## config.mk

```make
export PLATFORM = asap7
export DESIGN_NAME = branch_resolve
export DESIGN_NICKNAME = d
export VERILOG_FILES = /design/src/rtl/branch_resolve.sv
export SDC_FILE = /design/constraint.sdc
export NUM_CORES = 1
export LEC_CHECK = 0
export ABC_AREA = 1
export BUFFER_PORTS_ARGS = -buffer_cell BUFx2_ASAP7_75t_R
export CAP_MARGIN = 5
export CELL_PAD_IN_SITES_DETAIL_PLACEMENT = 1
export CELL_PAD_IN_SITES_GLOBAL_PLACEMENT = 2
export CORE_UTILIZATION = 40
export CORNER = BC
export CTS_BUF_LIST = BUFx4_ASAP7_75t_R BUFx8_ASAP7_75t_R BUFx16f_ASAP7_75t_R
export DETAILED_ROUTE_END_ITERATION = 6
export GPL_TIMING_DRIVEN = 0
export MAX_ROUTING_LAYER = M5
export PLACE_DENSITY = 0.88
export SKIP_CTS_REPAIR_TIMING = 1
export SLEW_MARGIN = 0
export SYNTH_ARGS = -nofsm -noshare
export SYNTH_HDL_FRONTEND = slang
export SYNTH_SLANG_ARGS = --single-unit
```

## constraint.sdc

```tcl
# times in ps, capacitances in fF
create_clock -name clk -period 1000 [get_ports clk]
set_input_delay 50 -clock clk [delete_from_list [all_inputs] [get_ports clk]]
set_output_delay 50 -clock clk [all_outputs]
set_load 1 [all_outputs]
```

## src/rtl/branch_resolve.sv

```systemverilog
// branch_resolve
//   Resolution end of the fetch-side branch target buffer. Fetch pushes one
//   prediction per issued instruction. Writeback pops the queue head and
//   compares the predicted next PC with the actual next PC. A mismatch raises
//   a one-cycle flush with a redirect PC, clears the queue, and squashes
//   FLUSH_CYCLES further cycles. Taken control-flow instructions produce a
//   one-cycle BTB write request. Saturating counters track resolved
//   control-flow instructions and mispredicts.
//
// Ports
//   clk, reset_n              clock (rising edge), async active-low reset
//   pred_valid/pc/taken/target  push side (fetch)
//   res_valid/pc/opcode/taken/target  pop side (writeback)
//   q_full                    queue holds DEPTH entries
//   flush, redirect_pc        one-cycle squash pulse and correct next PC
//   upd_valid/pc/target       one-cycle BTB write request
//   sync_err                  sticky push/pop ordering error
//   branch_count, mispredict_count  saturating statistics
module branch_resolve #(
  parameter int unsigned DEPTH        = 8,
  parameter int unsigned FLUSH_CYCLES = 3,
  parameter int unsigned CNT_W        = 16
) (
  input  logic             clk,
  input  logic             reset_n,
  input  logic             pred_valid,
  input  logic [15:0]      pred_pc,
  input  logic             pred_taken,
  input  logic [15:0]      pred_target,
  input  logic             res_valid,
  input  logic [15:0]      res_pc,
  input  logic [3:0]       res_opcode,
  input  logic             res_taken,
  input  logic [15:0]      res_target,
  output logic             q_full,
  output logic             flush,
  output logic [15:0]      redirect_pc,
  output logic             upd_valid,
  output logic [15:0]      upd_pc,
  output logic [15:0]      upd_target,
  output logic             sync_err,
  output logic [CNT_W-1:0] branch_count,
  output logic [CNT_W-1:0] mispredict_count
);

  localparam int unsigned PW  = $clog2(DEPTH);
  localparam int unsigned CW  = PW + 1;
  localparam int unsigned FCW = (FLUSH_CYCLES < 2) ? 1 : $clog2(FLUSH_CYCLES + 1);
  localparam logic [CW-1:0]  FULL_CNT   = CW'(DEPTH);
  localparam logic [FCW-1:0] FLUSH_INIT = FCW'(FLUSH_CYCLES);

  localparam logic [3:0] OP_BR   = 4'b0000;
  localparam logic [3:0] OP_JSR  = 4'b0100;
  localparam logic [3:0] OP_JMP  = 4'b1100;
  localparam logic [3:0] OP_TRAP = 4'b1111;

  typedef enum logic {S_RUN, S_FLUSH} state_t;

  // Prediction storage (no reset needed: validity is carried by count)
  logic [15:0] pc_mem     [DEPTH];
  logic        taken_mem  [DEPTH];
  logic [15:0] target_mem [DEPTH];

  state_t           state_q, state_d;
  logic [FCW-1:0]   fcnt_q, fcnt_d;
  logic [PW-1:0]    head_q, head_d, tail_q, tail_d;
  logic [CW-1:0]    count_q, count_d;
  logic             q_full_q, flush_q, flush_d, upd_valid_q, upd_valid_d;
  logic             sync_err_q, sync_err_d;
  logic [15:0]      redirect_q, redirect_d, upd_pc_q, upd_pc_d, upd_target_q, upd_target_d;
  logic [CNT_W-1:0] bcnt_q, bcnt_d, mcnt_q, mcnt_d;

  logic        run, resolve, is_cf, sync_bad, pop, mispred, push_try, push_ok;
  logic [15:0] head_pc, head_target, pred_next, act_next;
  logic        head_taken;

  assign head_pc     = pc_mem[head_q];
  assign head_taken  = taken_mem[head_q];
  assign head_target = target_mem[head_q];

  always_comb begin
    run       = (state_q == S_RUN);
    resolve   = run && res_valid;
    is_cf     = (res_opcode == OP_BR) || (res_opcode == OP_JSR) ||
                (res_opcode == OP_JMP) || (res_opcode == OP_TRAP);
    // Non-control-flow opcodes always fall through, whatever res_taken says
    act_next  = (is_cf && res_taken) ? res_target : res_pc + 16'd2;
    pred_next = head_taken ? head_target : head_pc + 16'd2;
    sync_bad  = resolve && ((count_q == '0) || (head_pc != res_pc));
    pop       = resolve && !sync_bad;
    mispred   = sync_bad || (pop && (pred_next != act_next));
    push_try  = run && pred_valid && !mispred;
    // A same-cycle pop frees the slot, so a push at full is still accepted
    push_ok   = push_try && ((count_q != FULL_CNT) || pop);

    state_d      = state_q;
    fcnt_d       = fcnt_q;
    head_d       = head_q + PW'(pop);
    tail_d       = tail_q + PW'(push_ok);
    count_d      = count_q + CW'(push_ok) - CW'(pop);
    flush_d      = mispred;
    redirect_d   = mispred ? act_next : '0;
    upd_valid_d  = resolve && is_cf && res_taken;
    upd_pc_d     = upd_valid_d ? res_pc : '0;
    upd_target_d = upd_valid_d ? res_target : '0;
    sync_err_d   = sync_err_q || sync_bad || (push_try && !push_ok);
    bcnt_d       = bcnt_q;
    mcnt_d       = mcnt_q;

    if (resolve && is_cf && (bcnt_q != '1)) bcnt_d = bcnt_q + 1'b1;

    if (run) begin
      if (mispred) begin
        head_d  = '0;
        tail_d  = '0;
        count_d = '0;
        state_d = S_FLUSH;
        fcnt_d  = FLUSH_INIT;
        if (mcnt_q != '1) mcnt_d = mcnt_q + 1'b1;
      end
    end else begin
      fcnt_d = fcnt_q - 1'b1;
      if (fcnt_q <= FCW'(1)) begin
        state_d = S_RUN;
        fcnt_d  = '0;
      end
    end
  end

  always_ff @(posedge clk) begin
    if (push_ok) begin
      pc_mem[tail_q]     <= pred_pc;
      taken_mem[tail_q]  <= pred_taken;
      target_mem[tail_q] <= pred_target;
    end
  end

  always_ff @(posedge clk or negedge reset_n) begin
    if (!reset_n) begin
      state_q      <= S_RUN;
      fcnt_q       <= '0;
      head_q       <= '0;
      tail_q       <= '0;
      count_q      <= '0;
      q_full_q     <= 1'b0;
      flush_q      <= 1'b0;
      redirect_q   <= '0;
      upd_valid_q  <= 1'b0;
      upd_pc_q     <= '0;
      upd_target_q <= '0;
      sync_err_q   <= 1'b0;
      bcnt_q       <= '0;
      mcnt_q       <= '0;
    end else begin
      state_q      <= state_d;
      fcnt_q       <= fcnt_d;
      head_q       <= head_d;
      tail_q       <= tail_d;
      count_q      <= count_d;
      // Registered from the next count so it always agrees with count_q
      q_full_q     <= (count_d == FULL_CNT);
      flush_q      <= flush_d;
      redirect_q   <= redirect_d;
      upd_valid_q  <= upd_valid_d;
      upd_pc_q     <= upd_pc_d;
      upd_target_q <= upd_target_d;
      sync_err_q   <= sync_err_d;
      bcnt_q       <= bcnt_d;
      mcnt_q       <= mcnt_d;
    end
  end

  assign q_full           = q_full_q;
  assign flush            = flush_q;
  assign redirect_pc      = redirect_q;
  assign upd_valid        = upd_valid_q;
  assign upd_pc           = upd_pc_q;
  assign upd_target       = upd_target_q;
  assign sync_err         = sync_err_q;
  assign branch_count     = bcnt_q;
  assign mispredict_count = mcnt_q;

endmodule

```

Word level (Yosys, flattened, before mapping)
Memory sizes are Yosys's and may differ from the RTL's.
Index checks and enable logic that the tools add are counted.
Widths: inputs -> output; s select.
- magnitude comparators: 1
- multiplexer cells: 19
- reductions and logical operators: 27
- add/sub/neg operators: 9
- bitwise logic cells: 1
- eq/ne operators: 9
- operators by type and width (kind ; count):
    $mux 16 ; 5
    $add 16x1->16 const B ; 2
    $add 16x2->16 const B ; 2
    $ne 16x16->1 ; 2
    $ne 16x16->1 const B ; 2
    $eq 4x4->1 const B ; 3
    $logic_and 1x1->1 ; 12
    $mux 3 ; 4
    $logic_not 4->1 ; 2
    $logic_or 1x1->1 ; 8
    $mux 4 ; 2
    $add 3x1->3 ; 2
    $mux 2 ; 3
    $mux 1 ; 5
    $add 4x1->4 ; 1
    $eq 4x3->1 const B ; 1
    $ne 4x4->1 const B ; 1
    $sub 4x1->4 ; 1
    $logic_not 1->1 ; 3
    $reduce_and 3->1 ; 1
    $le 2x1->1 const B ; 1
    $reduce_bool 2->1 ; 1
    $sub 2x1->2 const B ; 1
    $not 1->1 ; 1
- register bits: 97
- output and inout port bits: 84
- word-level logic and storage cells: 83
- input port bits: 74
- memories kept: 3
- RAM bits: 264
- memories (name ; depth ; width ; read ports ; clocked after memory_dff ; write ports ; line ; text):
    pc_mem ; 8 ; 16 ; 1 ; 0 ; 1 ; 60 ; logic [15:0] pc_mem [DEPTH];
    target_mem ; 8 ; 16 ; 1 ; 0 ; 1 ; 62 ; logic [15:0] target_mem [DEPTH];
    taken_mem ; 8 ; 1 ; 1 ; 0 ; 1 ; 61 ; logic taken_mem [DEPTH];

Longest topological paths before layout
Gate-level depths: netlist of run 1.
- depth after elaboration: 17
- depth in mapped cells: 28
- mapped depth without buffers: 26

Least setup slack after synthesis of run 1
No wires, ideal clock.
- kind: register to register
- start point: reg head_q[1]
- end point: reg q_full_q (netlist: q_full)
- period minus slack after synthesis: 474.1 ps
- setup slack: 525.9 ps
- arrival: 458.8 ps
- buffers on the path: 2
- data required time: 984.7 ps
- stages on the path, launching flop included: 25
- setup time: 15.3 ps
- cell sequence: DFFASRHQNx1 INVx3 BUFx4f BUFx4f NAND2x1 AOI21x1 NAND2x1 NAND2x1 NOR2x1 NAND2x1 NOR2x1 NAND2x1 AOI21x1 XOR2x2 NOR2x1 NAND2x1 OAI21x1 NAND2x1 NOR2x1 NAND2x1 AOI21x1 FAx1 OA21x2 OAI21x1 NOR3x1
- longest elaborated chain between the ends: 16
- elaborated cells between the ends (all ways): 22
- classes of those cells: add/sub (3); eq/ne (3); mux (3); reduce/logical (10); memory (3)
- RTL lines (item ; line ; text):
    from (decl) ; 66 ; logic [PW-1:0] head_q, head_d, tail_q, tail_d;
    from (signal assigned) ; 142 ; head_q <= '0;
    from (signal assigned) ; 157 ; head_q <= head_d;
    parallel branches: the longest is 14 deep, another holds $mem_v2 8x16 ; n/a ;
    $mux 4 * ; 112 ; if (run) begin
    $eq 4x4->1 * ; 161 ; q_full_q <= (count_d == FULL_CNT);
    to (signal assigned) ; 161 ;
    to (decl) ; 68 ; logic q_full_q, flush_q, flush_d, upd_valid_q, upd_valid_d;
Every way passes the cells marked *.
A chain may end at the register's enable or synchronous reset.

Worst setup path after layout of run 1
Ends and elaborated chain as after synthesis.

==> results of run 1 <==
worst max path at each step:
| stage | from | to | slack (ps) | cells past startpoint |
|---|---|---|---|---|
| 5_1_grt | head_q[1] | q_full | 411 | 25 |
| 6_report | head_q[1] | q_full | 431 | 25 |
| 3_3_place_gp | head_q[1] | q_full | 448 | 25 |
| 4_1_cts | head_q[1] | q_full | 435 | 25 |
| 2_1_floorplan | head_q[1] | q_full | 526 | 24 |
| 3_5_place_dp | head_q[1] | q_full | 444 | 25 |
report_power, final:
group / leakage [uW] / total (uW) / switching (uW) / internal, uW
registers: 0.0468 / 905 / 118 / 787
clock network: 0.00768 / 412 / 200 / 211
logic: 0.155 / 920 / 486 / 433
cells in the final DEF, fill, tap and decap left out, drive strengths merged:
| master | instances |
|---|---|
| BUF | 389 |
| DFFASRHQN | 97 |
| DFFHQN | 264 |
| OA21 | 238 |
| NOR2 | 238 |
| AND3 | 66 |
| AND4 | 4 |
| NAND2 | 449 |
| AOI22 | 2 |
| OR2 | 2 |
| CKINVDC | 1 |
| AOI211 | 2 |
| FA | 1 |
| NOR3 | 7 |
| AND2 | 34 |
| AO21 | 190 |
| AOI21 | 174 |
| INV | 264 |
| XNOR2 | 3 |
| AND5 | 5 |
| AO32 | 1 |
| OAI22 | 1 |
| NAND3 | 22 |
| OR4 | 3 |
| XOR2 | 43 |
| TIEHI | 97 |
| OAI21 | 123 |
per-stage QoR:
stage,setup slack (ps),hold slack [ps],utilization
3_3_place_gp,448,39.3,0.436
6_report,431,2.60,0.455
5_1_grt,411,-0.181,0.455
4_1_cts,435,-16.4,0.448
3_5_place_dp,444,40.1,0.437
2_1_floorplan,526,33.1,-
cells by family after synthesis:
| group | Yosys count |
|---|---|
| DFF | 361 |
| xor gates and xnor gates | 46 |
| buffers and inverters | 397 |
| other | 1 |
| adders and majority gates | 1 |
| AOI/OAI and AO/OA | 731 |
| and+or+nand+nor | 830 |
layer usage:
metal | track usage | vias to the layer above | share of wire | wire length, um
M7 | - | - | 0 | 0
M6 | - | 0 | 0 | 0
M5 | 0.0160 | 0 | 0.016 | 141
M4 | 0.0235 | 101 | 0.085 | 748
M3 | 0.250 | 1172 | 0.49 | 4360
M2 | 0.290 | 12800 | 0.41 | 3590
M1 | - | 8156 | - | -
sequential cells by signal (all words and copies together), names as in the netlist:
register and cells:
count_q 4, flush 1, upd_pc 16, head_q 3, state_q 1, sync_err 1
branch_count 16, mispredict_count 16, taken_mem 8, pc_mem 128, tail_q 3, upd_target 16
target_mem 128, q_full 1, redirect_pc 16, fcnt_q 2, upd_valid 1
Yosys cell counts, drive strengths merged:
cell type / count / area share
AO32: 1 / 0.00039
OAI22: 1 / 0.00049
NAND3: 22 / 0.012
AND4: 4 / 0.0014
NAND2: 449 / 0.13
AOI21: 174 / 0.068
BUF: 139 / 0.042
XOR2: 43 / 0.023
OAI21: 123 / 0.048
OR2: 2 / 0.00059
DFFASRHQN: 97 / 0.12
OA21: 238 / 0.082
TIEHI: 1 / 0.00015
AOI211: 2 / 0.0012
INV: 258 / 0.038
OR4: 3 / 0.0010
AND2: 34 / 0.010
FA: 1 / 0.00069
DFFHQN: 264 / 0.26
NOR3: 7 / 0.0038
XNOR2: 3 / 0.0016
NOR2: 238 / 0.072
AND5: 5 / 0.0020
AO21: 190 / 0.056
AND3: 66 / 0.019
AOI22: 2 / 0.00098
cell type report:
class	instances	area [um^2]
fill	4874	401
multi-input combinational	1608	160
sequential	361	114
timing repair buffer	222	16.7
buffer	139	12.4
inverter	258	11.4
clock buffer	28	7.45
tap	251	7.32
tie	97	4.24
clock inverter	7	0.729
worst min-delay path, cell delays in order:
cell and delay (ps):
BUFx2 10, BUFx2 14, AND3x1 12
==> results.cfg, run 1 <==
[run_status]
status = finished clean

[synth]
synth_fa_ha_area_frac = 0.000685
synth-seq-cells = 361
ys_seq_area_frac = 0.382
avgSynthCellArea_um2 = 0.126
synth_compound_area_frac = 0.257
yosysWarnings = 1
netlist_instances = 2367
ys_types = 36
synthSimpleGateAreaFrac = 0.256
synth-xor-area-share = 0.0248
synth_comb_area_leader = compound AO/OA/AOI/OAI gates
netlist_area_um2 = 298

[floorplan]
fp.dieW_um = 29.3
die_h_um = 29.3
ios = 158
row_count = 100
core_um2 = 735
initial_core_util = 0.405
dieArea_um2 = 858

[clock_tree]
h-tree-depth = 1
cts_tree = built
insertion_delay_ps = 72
cts_root_buffer = BUFx8
cts_sinks = 361
cts_buffers = 20
clkSlewWorstSetupHoldPaths_ps = 16
clock_path_buffers = 3

[timing]
slew-limit-headroom = 0.747
rsz0062_at_grt = no
post-route-period-util = 0.569
fin_tns_setup_ps = 0
period_needed_ps = 569
slew_violations = 0
setup_viol = 0
max_freq_ghz = 1.76
clock_skew_ps = 8.65
tightest_slew_ps = 81.0
hold_viol = 0

[route]
dr.pass1.iters = 4
drt_iter0_drc = 339
vias = 22200
detail_route.wl_per_cell_um = 2.97
detail-route-antenna-nets = 0
viasPerCell = 7.49
drc = 0
wirelength_um = 8830

[critical_path]
cpMaxStageDelayCell = DFFASRHQNx1
worst_path_largest_cell_delay_ps = 58
critPathMaxFanout = 10
r2r-start = head_q[1]
critical_path_class = flip-flop to flip-flop
r2r_end = q_full
r2r_cells = 25
cp_num_buf_inv = 2
reg2reg_slack_ps = 431
cp-end-kind = flip-flop
cp.arrival_ps = 623
critPathTopFamily = simple AND/OR/NAND/NOR gates
start_kind = flip-flop
required_ps = 1054

[finish]
drive_gt1_frac = 0.272
num-nets-final = 2782
syn_to_final_growth_pct = 12.2
postLayoutCellArea_um2 = 334
antenna_cells = 0
stdcell_count = 2971

[run]
drv_cap = 0

[placement]
dp.cells = 2867
dp_hpwl_um = 6700
port_buffers = 151
dpl_cell_area_um2 = 321
routabilityCongestion = 0.678

[pwr]
power_uw = 2240
ir_worst_vdd_mv = 2.31
p_leak_uw = 0.210
power_density_mw_per_mm2 = 6690

[global_route]
grt_first_pass_wirelength_um = 12600
grt_pass1_vias = 20100
grt_overflow = 0
grt_max_degree = 42
grtUsageTotal = 0.156

[hold_path]
hp-class = primary input to flip-flop
min_from = res_target[10]
hold_end = upd_target[10]
min_path_cells = 3
No activity file was read; power rests on OpenSTA's default activity.
==> run 2, diff against run 1 <==
==> constraint.sdc (replaced) <==
# times in ps, capacitances in fF
create_clock -name clk -period 560 [get_ports clk]
set_input_delay 28 -clock clk [delete_from_list [all_inputs] [get_ports clk]]
set_output_delay 28 -clock clk [all_outputs]
set_load 1 [all_outputs]
==> results.cfg, run 2 (synthesis results as in run 1) <==
[critical_path]
cp-end-kind = flip-flop
cp.arrival_ps = 601
reg2reg_slack_ps = 14
critPathMaxFanout = 10
start_kind = flip-flop
critical_path_class = flip-flop to flip-flop
required_ps = 615

[floorplan]
row_count = 100
die_h_um = 29.3
initial_core_util = 0.405
core_um2 = 735
fp.dieW_um = 29.3
ios = 158
dieArea_um2 = 858

[timing]
hold_viol = 0
slew-limit-headroom = 0.749
period_needed_ps = 546
setup_viol = 0
fin_tns_setup_ps = 0
slew_violations = 0
max_freq_ghz = 1.83
finalWorstSetupSlack_ps = 13.6
hold-worst-slack_ps = 2.26
tightest_slew_ps = 80.4
clock_skew_ps = 9.15
post-route-period-util = 0.976

[finish]
num-nets-final = 2909
fin_util = 0.468
largest_registers = pc_mem x128, target_mem x128
nFillCells = 4984
layout_commonest_cell = NAND2x1
stdcell_count = 3098
syn_to_final_growth_pct = 15.5
drive_gt1_frac = 0.306
final_cell_mix = NAND2x1 (439), BUFx2 (404), DFFHQNx1 (264)
antenna_cells = 0

[clock_tree]
cts_sinks = 361
cts_buffers = 20
clkSlewWorstSetupHoldPaths_ps = 16
h-tree-depth = 1
clock_path_buffers = 3
insertion_delay_ps = 72
cts_tree = built
cts_root_buffer = BUFx8

[pwr]
p_leak_uw = 0.217
p_comb_frac = 0.416
p_clk_frac = 0.183
ir_worst_vdd_mv = 4.11
switching_share = 0.360
power_density_mw_per_mm2 = 11700
p_sw_uw = 1450
internal-power_uw = 2580
pwr-share-seq = 0.402

[placement]
port_buffers = 151
routabilityCongestion = 0.678
dp.cells = 2867
pre_cts_slack_ps = 3.72
dp_hpwl_um = 6700

[global_route]
grt_max_degree = 42
grt_first_pass_wirelength_um = 12600
grt_pass1_vias = 20100
grtUsageTotal = 0.156
grt_overflow = 0

[route]
drc = 0
drt_iter0_drc = 337
detail_route.wl_per_cell_um = 2.93
viasPerCell = 7.35
wirelength_um = 9080
detail-route-antenna-nets = 0
vias = 22800
dr.pass1.iters = 4

[run]
drv_cap = 0

[hold_path]
hp-class = primary input to flip-flop

[run_status]
status = finished clean
[run 2: worst paths after layout]
path,start,end,cells after the start
worst min register to register,branch_count[5],branch_count[5],1
worst max register to register,head_q[1],q_full,23
min in group asynchronous,reset_n,branch_count[4],6
max in group asynchronous,reset_n,tail_q[0],7
worst max-delay path,head_q[1],q_full,23
worst min-delay path,pred_pc[10],pc_mem[4][10],5
[run 2: through the flow]
stage,total power (uW),instance area (um^2)
4_1_cts,3990,329
3_5_place_dp,3270,321
6_report,4020,344
3_3_place_gp,3240,320
5_1_grt,4140,344
2_1_floorplan,3020,302
[run 2: area by class of cell]
cell class	count	area [um^2]	share of cell area
inverter	258	11.4	0.0331
timing repair buffer	349	26.1	0.0759
clock inverter	7	0.729	0.00212
multi-input combinational	1608	161	0.467
clock buffer	28	7.45	0.0217
tap	251	7.32	0.0213
tie	97	4.24	0.0123
sequential	361	114	0.331
buffer	139	12.4	0.0361
[run 2: worst max-delay path, cell delays in order (launching register included)]
cell and delay (ps):
DFFASRHQNx1 59, BUFx6f 25, BUFx2 32, OAI21x1 16, AOI21x1 12, NOR2x2 23
BUFx3 30, BUFx2 42, OAI21x1 20, NOR2x1 13, OAI21x1 11, NAND3x1 15
NOR2x1 11, NAND2x1 12, OAI21x1 17, NAND2x1 20, NOR2x1 19, NAND2x1 14
AOI21x1 15, FAx1 23, XNOR2x2 27, OA21x2 17, OAI21x1 9, NOR3x1 10
[run 2: layer usage]
metal | vias to the layer above | wire length [um] | track usage | share of wire
M1 | 8410 | - | - | -
M2 | 13100 | 3660 | 0.290 | 0.40
M3 | 1142 | 4510 | 0.250 | 0.50
M4 | 113 | 764 | 0.0235 | 0.084
M5 | 0 | 142 | 0.0160 | 0.016
M6 | 0 | 0 | - | 0
M7 | - | 0 | - | 0
[run 2: power groups by stage]
stage	clock, uW	combinational, uW	sequential [uW]
floorplan	0	1390	1630
CTS	738	1630	1620
detailed placement	0	1620	1650
global route	763	1740	1630
finish	735	1670	1620
global placement	0	1600	1640
==> run 3, diff against run 2 <==
--- a/config.mk
+++ b/config.mk
@@ -14,7 +14,6 @@
 export CORNER = BC
 export CTS_BUF_LIST = BUFx4_ASAP7_75t_R BUFx8_ASAP7_75t_R BUFx16f_ASAP7_75t_R
 export DETAILED_ROUTE_END_ITERATION = 6
-export GPL_TIMING_DRIVEN = 0
 export MAX_ROUTING_LAYER = M5
 export PLACE_DENSITY = 0.88
 export SKIP_CTS_REPAIR_TIMING = 1
==> results.cfg, run 3 (synthesis results as in run 1) <==
[run]
drv_cap = 0

[timing]
setup_viol = 0
post-route-period-util = 0.983
hold_viol = 0
max_freq_ghz = 1.82
slew-limit-headroom = 0.415
clock_skew_ps = 7.91
period_needed_ps = 550
slew_violations = 0
hold-worst-slack_ps = 2.57
tightest_slew_ps = 187
rsz0062_at_grt = yes

[clock_tree]
cts_sinks = 361
clkSlewWorstSetupHoldPaths_ps = 16
cts_tree = built
cts_root_buffer = BUFx8
h-tree-depth = 1
insertion_delay_ps = 71
cts_buffers = 20
clock_path_buffers = 3

[placement]
port_buffers = 157
dp_hpwl_um = 5280
dp.cells = 2798
routabilityCongestion = 0.661

[critical_path]
required_ps = 616
cp.arrival_ps = 606
r2r_cells = 21
crit_path_end = tail_q[2]
cp-end-kind = flip-flop
r2r_end = tail_q[2]
critical_path_class = flip-flop to flip-flop
r2r-start = head_q[0]
critPathLaunch = head_q[0]
reg2reg_slack_ps = 10
critPathMaxFanout = 81
start_kind = flip-flop

[floorplan]
fp.dieW_um = 29.3
core_um2 = 735
row_count = 100
ios = 158
initial_core_util = 0.405
dieArea_um2 = 858
die_h_um = 29.3

[pwr]
switching_share = 0.356
p_comb_frac = 0.408
ir_worst_vdd_mv = 5.02
internal-power_uw = 2580
power_density_mw_per_mm2 = 11800
p_sw_uw = 1420
pwr-share-seq = 0.405
p_leak_uw = 0.212
p_clk_frac = 0.187

[finish]
antenna_cells = 0
seqCellArea_um2 = 114
nFillCells = 4841
drive_gt1_frac = 0.289
multi_input_area_um2 = 160
final_cell_mix = NAND2x1 (438), BUFx2 (336), DFFHQNx1 (264)
largest_registers = pc_mem x128, target_mem x128
fin_util = 0.462
stdcell_count = 3032
num-nets-final = 2842
syn_to_final_growth_pct = 13.8
layout_commonest_cell = NAND2x1

[route]
vias = 21300
drt_iter0_drc = 272
viasPerCell = 7.02
dr.pass1.iters = 4
wirelength_um = 7340
detail_route.wl_per_cell_um = 2.42
drc = 0
detail-route-antenna-nets = 0

[run_status]
status = finished clean

[hold_path]
hp-class = primary input to flip-flop

[global_route]
grt_first_pass_wirelength_um = 10800
grt_max_degree = 82
grtUsageTotal = 0.127
grt_overflow = 0
grt_pass1_vias = 19300
[run 3: cell type report]
type	instances	area share
clock buffers	29	0.0223
clock inverters	7	0.00267
inverters	258	0.0336
multi-input cells	1608	0.473
flip-flops and latches	361	0.335
well taps	251	0.0216
tie cells	97	0.0125
repair buffers	421	0.0990
[run 3: how the worst min path moves through the flow]
stage	slack [ps]	cells past startpoint	from	end
after CTS	-37	2	res_pc[0]	upd_pc[0]
after global routing	-0.3	4	pred_target[7]	target_mem[0][7]
after floorplan	11	0	reset_n	branch_count[0]
after global placement	39	1	branch_count[15]	branch_count[15]
final	3	4	pred_pc[7]	pc_mem[7][7]
after detailed placement	40	1	branch_count[15]	branch_count[15]
[run 3: worst max-delay path, cell delays in order, from the launching register on]
cell and delay [ps]:
DFFASRHQNx1 46, BUFx10 27, AOI21x1 20, NAND2x1 15, AOI21x1 13, NOR2x2 24
NOR2x2 19, NAND2x2 19, NOR2x2 19, AOI21x1 19, AOI21x1 16, NOR2x1 12
NOR2x1 11, NAND2x1 10, NOR2x1 9, NAND2x1 10, OAI21x1 22, NAND3x2 25
NOR2x2 24, NAND2x2 33, BUFx6f 29, AND3x1 23
[run 3: power by group through the flow]
stage	registers, uW	clock network (uW)	logic (uW)
global route	1630	780	1710
global placement	1650	0	1570
CTS	1620	753	1600
detailed placement	1650	0	1590
floorplan	1630	0	1390
finish	1620	747	1630
[run 3: per-layer routing]
metal / track usage / vias to the layer above / wire (um)
M7: - / - / 0
M5: 0.0120 / 0 / 97
M3: 0.197 / 810 / 3580
M1: - / 8277 / -
M4: 0.0186 / 76 / 473
M2: 0.245 / 12100 / 3190
M6: - / 0 / 0
[run 3: per-stage QoR]
step	setup TNS (ps)	power [uW]	setup WS, ps	instance area (um^2)
2_1_floorplan	0	3020	85.9	302
3_3_place_gp	0	3220	23.9	316
3_5_place_dp	0	3250	14.1	316
4_1_cts	0	3970	11.7	324
5_1_grt	-3.61	4120	-3.61	339
6_report	0	4000	9.74	339
